**config.mk**
```make
export PLATFORM = ihp-sg13g2
export DESIGN_NAME = sa_ctrl
export DESIGN_NICKNAME = d
export VERILOG_FILES = /design/src/rtl/sa_ctrl.sv
export SDC_FILE = /design/constraint.sdc
export NUM_CORES = 1
export LEC_CHECK = 0
export BUFFER_PORTS_ARGS = -buffer_cell sg13g2_buf_1
export CORE_MARGIN = 25
export CORE_UTILIZATION = 50
export CTS_CLUSTER_SIZE = 7
export DETAILED_ROUTE_END_ITERATION = 8
export PLACE_DENSITY = 0.72
export RECOVER_POWER = 25
export SLEW_MARGIN = 20
export SYNTH_ARGS = -nofsm -noshare
export SYNTH_HDL_FRONTEND = slang
export SYNTH_SLANG_ARGS = --single-unit
export TNS_END_PERCENT = 20
```
**constraint.sdc**
```tcl
create_clock -name I_CLK -period 2.05 [get_ports I_CLK]
set_input_delay 0.1025 -clock I_CLK [delete_from_list [all_inputs] [get_ports I_CLK]]
set_output_delay 0.1025 -clock I_CLK [all_outputs]
set_load 0.02 [all_outputs]
```
**src/rtl/sa_ctrl.sv**
```systemverilog
// Systolic-array job controller: sequences the weight load, start/end pulses,
// X source indexing and result-row strobes for one job of N input vectors.
module sa_ctrl #(
  parameter int unsigned S     = 64,
  parameter int unsigned CNT_W = 8
) (
  input  logic               I_CLK,
  input  logic               I_RST_N,
  input  logic               I_JOB_VLD,
  output logic               O_JOB_RDY,
  input  logic [CNT_W-1:0]   I_JOB_LEN,
  output logic               O_W_LOAD,
  input  logic               I_W_RDY,
  output logic               O_SA_START,
  output logic               O_SA_END,
  input  logic               I_SA_SHIFT,
  output logic [CNT_W+7:0]   O_X_IDX,
  output logic               O_X_ZERO,
  output logic               O_Y_VLD,
  output logic [CNT_W-1:0]   O_Y_IDX,
  input  logic               I_ABORT,
  output logic               O_BUSY,
  output logic               O_DONE
);

  localparam int unsigned KW = CNT_W + 8;

  typedef enum logic [2:0] {
    ST_IDLE,
    ST_WLOAD,
    ST_START,
    ST_RUN,
    ST_END,
    ST_DONE
  } state_t;

  state_t           state_q;
  logic [KW-1:0]    k_q;
  logic [CNT_W-1:0] n_q;
  logic             aborted_q;

  logic [KW-1:0]    k_inc;
  logic [KW-1:0]    k_last;
  logic             row_hit;
  logic [CNT_W-1:0] y_row;

  // Shift-count arithmetic: next K, final K (S+N-1) and the result row it maps to.
  always_comb begin
    k_inc   = k_q + KW'(1);
    k_last  = KW'(S) + KW'(n_q) - KW'(1);
    row_hit = (k_inc >= KW'(S)) && (k_inc <= k_last);
    y_row   = CNT_W'(k_inc - KW'(S));
  end

  // Job FSM with registered pulse outputs, shift counter and latched job length.
  always_ff @(posedge I_CLK or negedge I_RST_N) begin
    if (!I_RST_N) begin
      state_q    <= ST_IDLE;
      k_q        <= '0;
      n_q        <= '0;
      aborted_q  <= 1'b0;
      O_W_LOAD   <= 1'b0;
      O_SA_START <= 1'b0;
      O_SA_END   <= 1'b0;
      O_Y_VLD    <= 1'b0;
      O_Y_IDX    <= '0;
      O_DONE     <= 1'b0;
    end else begin
      O_W_LOAD   <= 1'b0;
      O_SA_START <= 1'b0;
      O_SA_END   <= 1'b0;
      O_Y_VLD    <= 1'b0;
      O_DONE     <= 1'b0;
      case (state_q)
        ST_IDLE: begin
          if (I_JOB_VLD) begin
            n_q       <= I_JOB_LEN;
            k_q       <= '0;
            aborted_q <= 1'b0;
            if (I_JOB_LEN == '0) begin
              state_q <= ST_DONE;
              O_DONE  <= 1'b1;
            end else begin
              state_q  <= ST_WLOAD;
              O_W_LOAD <= 1'b1;
            end
          end
        end
        ST_WLOAD: begin
          // Weight ready seen alongside the load request is stale; wait one more cycle.
          if (I_ABORT) begin
            state_q <= ST_IDLE;
          end else if (I_W_RDY && !O_W_LOAD) begin
            state_q    <= ST_START;
            O_SA_START <= 1'b1;
          end
        end
        ST_START: begin
          if (I_ABORT) begin
            state_q   <= ST_END;
            O_SA_END  <= 1'b1;
            aborted_q <= 1'b1;
          end else begin
            state_q <= ST_RUN;
          end
        end
        ST_RUN: begin
          if (I_ABORT) begin
            state_q   <= ST_END;
            O_SA_END  <= 1'b1;
            aborted_q <= 1'b1;
          end else if (I_SA_SHIFT) begin
            k_q <= k_inc;
            if (row_hit) begin
              O_Y_VLD <= 1'b1;
              O_Y_IDX <= y_row;
            end
            if (k_inc == k_last) begin
              state_q  <= ST_END;
              O_SA_END <= 1'b1;
            end
          end
        end
        ST_END: begin
          if (aborted_q) begin
            state_q <= ST_IDLE;
          end else begin
            state_q <= ST_DONE;
            O_DONE  <= 1'b1;
          end
        end
        ST_DONE: begin
          state_q <= ST_IDLE;
        end
        default: begin
          state_q <= ST_IDLE;
        end
      endcase
    end
  end

  // State decodes and X source controls derived from registered state, K and N.
  always_comb begin
    O_JOB_RDY = (state_q == ST_IDLE);
    O_BUSY    = (state_q != ST_IDLE);
    O_X_IDX   = k_q;
    O_X_ZERO  = (k_q >= KW'(n_q));
  end

endmodule
```
==> results by group, run 1 <==
Clock network
  • Root Buffer: buf_4
  • Cts bufs inserted: 9
  • Clock tree sinks: 41
  • Clock Tree Buf Depth: 2
  • Clk Latency, worst-skew pair: 230 ps
  • Hold_buf cts: 0
  • Worst-path clk slew: around 50 ps
  • H-tree depth: 3
  • CTS tree: built

Synthesis
  • Compound-cell area share of the yosys netlist: 16.9%
  • Seq/Total Area, Yosys: between 30% and 40%
  • Most frequent cells after synthesis: o21ai_1, dfrbpq_1, a21oi_1, nor2_1, nand2_1
  • Post-synth cell types: 32
  • Avg Synthesized Cell Area: about 15 µm²
  • Synthesized flop and latch total: 41
  • YS warnings: 1
  • Syn_nets: 369
  • Syn Std Cell Area: about 5100 µm²
  • Post-synthesis xor/xnor area fraction: around 3.4%
  • Top cells by area, synth: dfrbpq_1, o21ai_1, mux2_1
  • Most frequent cell after synthesis: o21ai_1
  • Mux cell area share after synthesis: 7.47%
  • Area leader, netlist: dfrbpq_1
  • Syn Inst Count: ~360
  • Post-synth top flop: dfrbpq_1
  • Simple-Gate Fraction of Synth Area: approximately a quarter
  • Post-synth top area share: approximately two fifths
  • Combinational family with the most area after synthesis: simple AND/OR/NAND/NOR gates

Job
  • Max_cap viols: 0

Power and ir drop
  • Sw Ratio: a little under a third
  • P_sw: a little over 800 µW
  • Leak: between 0.2 and 0.3 µW
  • Worst VDD drop: between 5 and 6 mV
  • Sequential power share: between 50% and 60%
  • Overall Power: around 2700 µW
  • Combinational share of power: around 34%
  • Power Dens Cells: 469 nW/µm²
  • Pint: about 1900 µW
  • Clk pwr share: 13.5%

Layout
  • Share of cells above drive strength 1: under 10%
  • P&R area growth vs syn: 10.1%
  • Final net count: 440
  • Diode count: 0

GRT
  • Vias in the first global route: 2639
  • Antenna violations before repair: 0
  • Largest net degree at the start of global routing: 9
  • First-pass GRT wire length: approximately 17 mm
  • Overall routing resource usage: between 6 and 7%
  • Congestion Overflow GR: 0

STA
  • Fin. max-slew vios: 0
  • TNS Setup: 0 ps
  • Max-fanout violation count: 0
  • Final Critical Period: between 1500 and 2000 ps
  • Fin crit share: around 93%
  • Max frequency: about 520 MHz
  • Slew HR: roughly 90%
  • Setup Viol. Count Final: 0
  • Min setup slack post-route: 137 ps
  • Final clock skew: roughly 8 ps
  • Pin slew with the least headroom to its limit: around 280 ps
  • Final hold viol count: 0

Setup path
  • Worst Path Max Fanout: 8
  • Worst setup EP type: flop
  • Worst setup path class: flop to flop
  • CP Launch Type: flop
  • Crit path arrival time: 2020 ps
  • CP required: around 2200 ps

Worst hold path
  • Worst Hold Class: input pin to flop

Route
  • First-pass DRT Iterations: 4
  • Initial drt markers: 224
  • Drt total wl: 10.6 mm
  • Post-route ant nets: 0
  • Via count: between 2000 and 3000
  • Via density: 6.30
  • Per-cell routed wire length: around 25 µm
  • DRC: 0

Place
  • Hpwl dp: 8.43 mm
  • GPL Wtd Cong: 0.474
  • PortBufs: 45
  • Place WS: 50.3 ps

Floorplan
  • Die X: roughly 150 µm
  • TAP cells: 0
  • FP Rows: 26
  • Top Ports: 46
  • Die height: ~150 µm
  • Core Area: 9910 µm²
  • Die area: 22900 µm²
  • Initial Util: a little over 50%

Outcome
  • Run status: finished clean
[critical path, cell delays in order (launching register included)]
cell and delay, ps:
dfrbpq_1 260, nor4_2 300, a21oi_1 130, or4_1 220, a221oi_1 200, nand3_1 170, a21oi_1 100, o21ai_1 110
buf_2 150, mux2_1 150
[through the flow]
stage / instances / hold WS [ps] / instance area, µm² / utilization [%]
finish: 431 / 74.3 / 5670 / 57.3
CTS: 427 / 54.9 / 5640 / 56.9
global route: 431 / 39.0 / 5670 / 57.3
global placement: 411 / 309 / 5470 / 55.2
detailed placement: 411 / 308 / 5470 / 55.2
floorplan: 355 / 200 / 5150 / -
[registers in the layout, indices dropped and copies added (netlist names)]
name        count
state_q         3
O_DONE          1
O_X_IDX        16
aborted_q       1
n_q             8
O_Y_VLD         1
O_SA_END        1
O_Y_IDX         8
O_SA_START      1
O_W_LOAD        1
[logic make-up after synthesis]
| group | count (synthesis) |
|---|---|
| AOI/OAI and AO/OA | 91 |
| xor gates and xnor gates | 12 |
| buffers and inverters | 44 |
| DFF | 41 |
| muxes | 21 |
| and+or+nand+nor | 146 |
[power groups by stage]
stage	combinational [µW]	sequential (µW)	clock [µW]
after global routing	989	1420	405
after global placement	860	1410	0
after floorplan	724	1380	0
final	895	1410	359
after CTS	881	1400	369
after detailed placement	876	1420	0
[metal layers]
layer   wire length, µm  up-vias  track usage, %
Metal4              504        5               0
Metal3             4770       76            9.81
Metal2             5250     1215            16.0
Metal5               48        -               0
Metal1                -     1420               -
[area by class of cell]
| type | instances | area, µm² |
|---|---|---|
| Clock inverter | 7 | 38.1 |
| Inverter | 18 | 98.0 |
| Sequential cell | 41 | 2010 |
| Multi-Input combinational cell | 270 | 2770 |
| Clock buffer | 9 | 131 |
| Fill cell | 557 | 4230 |
| Timing Repair Buffer | 86 | 628 |
[final timing paths]
path	cells past startpoint	startpoint	to	slack, ps
worst min-delay path	2	I_JOB_LEN[5]	n_q[5]$_DFFE_PN0P_	70
max in group asynchronous	3	I_RST_N	O_Y_IDX[5]$_DFFE_PN0P_	1340
worst min register to register	1	O_Y_IDX[0]$_DFFE_PN0P_	O_Y_IDX[0]$_DFFE_PN0P_	320
worst max-delay path	9	n_q[2]$_DFFE_PN0P_	O_Y_IDX[5]$_DFFE_PN0P_	140
min in group asynchronous	1	I_RST_N	n_q[3]$_DFFE_PN0P_	240
worst max register to register	9	n_q[2]$_DFFE_PN0P_	O_Y_IDX[5]$_DFFE_PN0P_	140
[layout by cell type (no fill, tap or decap), types with 5 or more instances in the layout]
cell and instances:
buf_1 84, o21ai_1 43, dfrbpq_1 41, a21oi_1 35
nor2_1 31, nand2_1 29, inv_1 25, mux2_1 19
nand3_1 15, nor3_1 10, xnor2_1 10, nand2b_1 9
buf_4 9, or2_1 8, nand4_1 8, nor4_1 6
and2_1 6, nor2b_1 5, or4_1 5, a22oi_1 5
[timing repair]
action,CTS,global route
setup endpoints to repair,0,9
endpoints found under the hold margin,0,0
resized for setup,0,2
setup buffers,0,4
Note: power is estimated with default switching activity, not from simulation.
==> inputs of run 2 (changes only) <==
--- a/config.mk
+++ b/config.mk
@@ -8,8 +8,7 @@
 export BUFFER_PORTS_ARGS = -buffer_cell sg13g2_buf_1
 export CORE_MARGIN = 25
-export CORE_UTILIZATION = 50
+export CORE_UTILIZATION = 24
 export CTS_CLUSTER_SIZE = 7
 export DETAILED_ROUTE_END_ITERATION = 8
-export PLACE_DENSITY = 0.72
 export RECOVER_POWER = 25
 export SLEW_MARGIN = 20
==> constraint.sdc (replaced) <==
create_clock -name I_CLK -period 2.05 [get_ports I_CLK]
set_input_delay 0.41 -clock I_CLK [delete_from_list [all_inputs] [get_ports I_CLK]]
set_output_delay 0.41 -clock I_CLK [all_outputs]
set_load 0.02 [all_outputs]
==> run 2 against run 1 <==
Compared with the run above: core utilization is 30 points lower; global-route usage fell by 2.2 points; critical path depth increased by 1; non-clock buffer count up 3; final area is 1.8% higher; hold slack gained 240 ps; worst setup slack worse by 3.9 ps; count of clock-buffer cells in the layout stayed put; sequential share of layout area is 0.62 points lower; largest cell class unchanged; highest routed layer is now Metal4.
==> results by group, run 2 (synthesis gave the netlist of run 1 again) <==
Layout
  • Largest register FFs: 16 (unchanged)
  • Multi-input gate area: 2770 µm² (unchanged)
  • Filler cells: 1457 (was 557)
  • Highest-count cells in the layout ignoring fill and taps: buf_1, o21ai_1, dfrbpq_1, a21oi_1, nor2_1 (unchanged)
  • Final net count: 443 (was 440)
  • Diode count: 0 (unchanged)
  • Share of cells above drive strength 1: 3.46% (was 3.71%)
  • Sequential Area: 2010 µm² (unchanged)
  • Commonest non-fill, non-tap cell in the layout: buf_1 (unchanged)
  • Final core utilization: 27.5% (was 57.3%)
  • P&R area growth vs syn: 12.1% (was 10.1%)

STA
  • Setup Viol. Count Final: 0 (unchanged)
  • Fin. max-slew vios: 0 (unchanged)
  • Final Critical Period: 1920 ps (was 1910 ps)
  • TNS Setup: 0 ps (unchanged)
  • Max-fanout violation count: 0 (unchanged)
  • Fin crit share: 93.5% (was 93.3%)
  • Max frequency: 522 MHz (was 523 MHz)
  • Final clock skew: 2.16 ps (was 7.96 ps)
  • RSZ-0062 raised after global routing: no
  • Slew HR: 87.0% (was 88.8%)
  • Final hold viol count: 0 (unchanged)
  • Pin slew with the least headroom to its limit: 325 ps (was 282 ps)

Setup path
  • CP Launch Type: flop (unchanged)
  • Crit path arrival time: 1510 ps (was 2020 ps)
  • Worst Path Max Fanout: 7 (was 8)
  • CP required: 1640 ps (was 2160 ps)
  • Worst setup EP type: output port (was flop)
  • Worst setup path class: flop to output port (was flop to flop)

Power and ir drop
  • Leak: 0.966 µW (was 0.289 µW)
  • Worst VDD drop: 4.93 mV (was 5.32 mV)
  • Power Dens Cells: 499 nW/µm² (was 469 nW/µm²)

GRT
  • Antenna violations before repair: 0 (unchanged)
  • GR Util Metal3: 5.89% (was 9.81%)
  • Overall routing resource usage: 4.04% (was 6.29%)
  • GR peak layer: Metal2 (unchanged)
  • Largest net degree at the start of global routing: 9 (unchanged)
  • Vias in the first global route: 2685 (was 2639)
  • GRT Metal4 Usage: 0.0114% (was 0%)
  • Congestion Overflow GR: 0 (unchanged)
  • First-pass GRT wire length: 17.8 mm (was 16.7 mm)
  • GR Layer Usage Metal2: 10.8% (was 16.0%)

Floorplan
  • Core Area: 21000 µm² (was 9910 µm²)
  • Die height: 196 µm (was 151 µm)
  • Die area: 38600 µm² (was 22900 µm²)
  • TAP cells: 0 (unchanged)
  • Top Ports: 46 (unchanged)
  • FP Rows: 38 (was 26)
  • Die X: 196 µm (was 151 µm)
  • Initial Util: 24.6% (was 52.0%)

Job
  • Max_cap viols: 0 (unchanged)

Clock network
  • H-tree depth: 3 (unchanged)
  • Root Buffer: buf_8 (was buf_4)
  • CTS tree: built (unchanged)
  • Hold_buf cts: 0 (unchanged)
  • Cts bufs inserted: 9 (unchanged)
  • Clk Latency, worst-skew pair: 180 ps (was 230 ps)
  • Clock Tree Buf Depth: 2 (unchanged)
  • Worst-path clk slew: 30 ps (was 50 ps)
  • Clock tree sinks: 41 (unchanged)

Route
  • Drt total wl: 11.7 mm (was 10.6 mm)
  • First-pass DRT Iterations: 4 (unchanged)
  • Initial drt markers: 185 (was 224)
  • Via density: 6.33 (was 6.30)
  • Per-cell routed wire length: 26.9 µm (was 24.5 µm)
  • DRC: 0 (unchanged)
  • Post-route ant nets: 0 (unchanged)
  • Via count: 2749 (was 2716)

Place
  • PortBufs: 45 (unchanged)
  • GPL Wtd Cong: 0.495 (was 0.474)
  • Hpwl dp: 9.42 mm (was 8.43 mm)

Outcome
  • Run status: finished clean (unchanged)

Worst hold path
  • Worst Hold Class: flop to flop (was input pin to flop)
==> run 2: through the flow <==
step | std cells | total power [µW] | hold WS, ps | setup slack, ps | area (µm²)
final | 434 | 2880 | 312 | 133 | 5770
after global routing | 434 | 3040 | 324 | 0.000222 | 5770
after CTS | 432 | 2890 | 316 | 76.8 | 5760
after detailed placement | 416 | 2320 | 308 | 133 | 5510
after global placement | 416 | 2300 | 307 | 197 | 5510
after floorplan | 355 | 2110 | 315 | 356 | 5150
==> run 2: worst paths after layout <==
check,start,end,slack (ps),cells past startpoint
worst max-delay path,O_X_IDX[0]$_DFFE_PN0P_,O_X_ZERO,130,10
worst min-delay path,O_Y_IDX[3]$_DFFE_PN0P_,O_Y_IDX[3]$_DFFE_PN0P_,310,1
worst max register to register,n_q[2]$_DFFE_PN0P_,O_Y_IDX[7]$_DFFE_PN0P_,180,10
worst min register to register,O_Y_IDX[3]$_DFFE_PN0P_,O_Y_IDX[3]$_DFFE_PN0P_,310,1
max in group asynchronous,I_RST_N,O_X_IDX[15]$_DFFE_PN0P_,1090,3
min in group asynchronous,I_RST_N,aborted_q$_DFFE_PN0P_,640,2
==> run 2: timing repair <==
action	in CTS	in global routing
gates resized for setup	0	1
endpoints found under the setup margin	0	6
setup buffers	0	2
==> run 2: report_power, final <==
part / switching, µW / total [µW] / internal, µW
Sequential: 130 / 1420 / 1290
Combinational: 505 / 898 / 394
Clock: 228 / 561 / 333
Total: 863 / 2880 / 2020
==> run 2: worst max-delay path, cell delays in order, from the launching register on <==
cell and delay, ps:
dfrbpq_1 240, buf_2 150, nor2b_1 70, o21ai_1 100
nand3_1 100, nand2_1 60, a21oi_1 40, a221oi_1 120
a221oi_1 90, o21ai_1 180, buf_1 170
==> run 2: final cells by class <==
class / count / area share (%)
Multi-Input combinational cell: 270 / 48.0
Sequential cell: 41 / 34.8
Timing Repair Buffer: 89 / 11.2
Clock buffer: 9 / 3.68
Inverter: 18 / 1.70
Clock inverter: 7 / 0.660
==> run 2: metal layers <==
metal | routed length (µm) | share of wire (%)
Metal2 | 6350 | 54
Metal3 | 4890 | 42
Metal4 | 429 | 3.7
Metal5 | 0 | 0
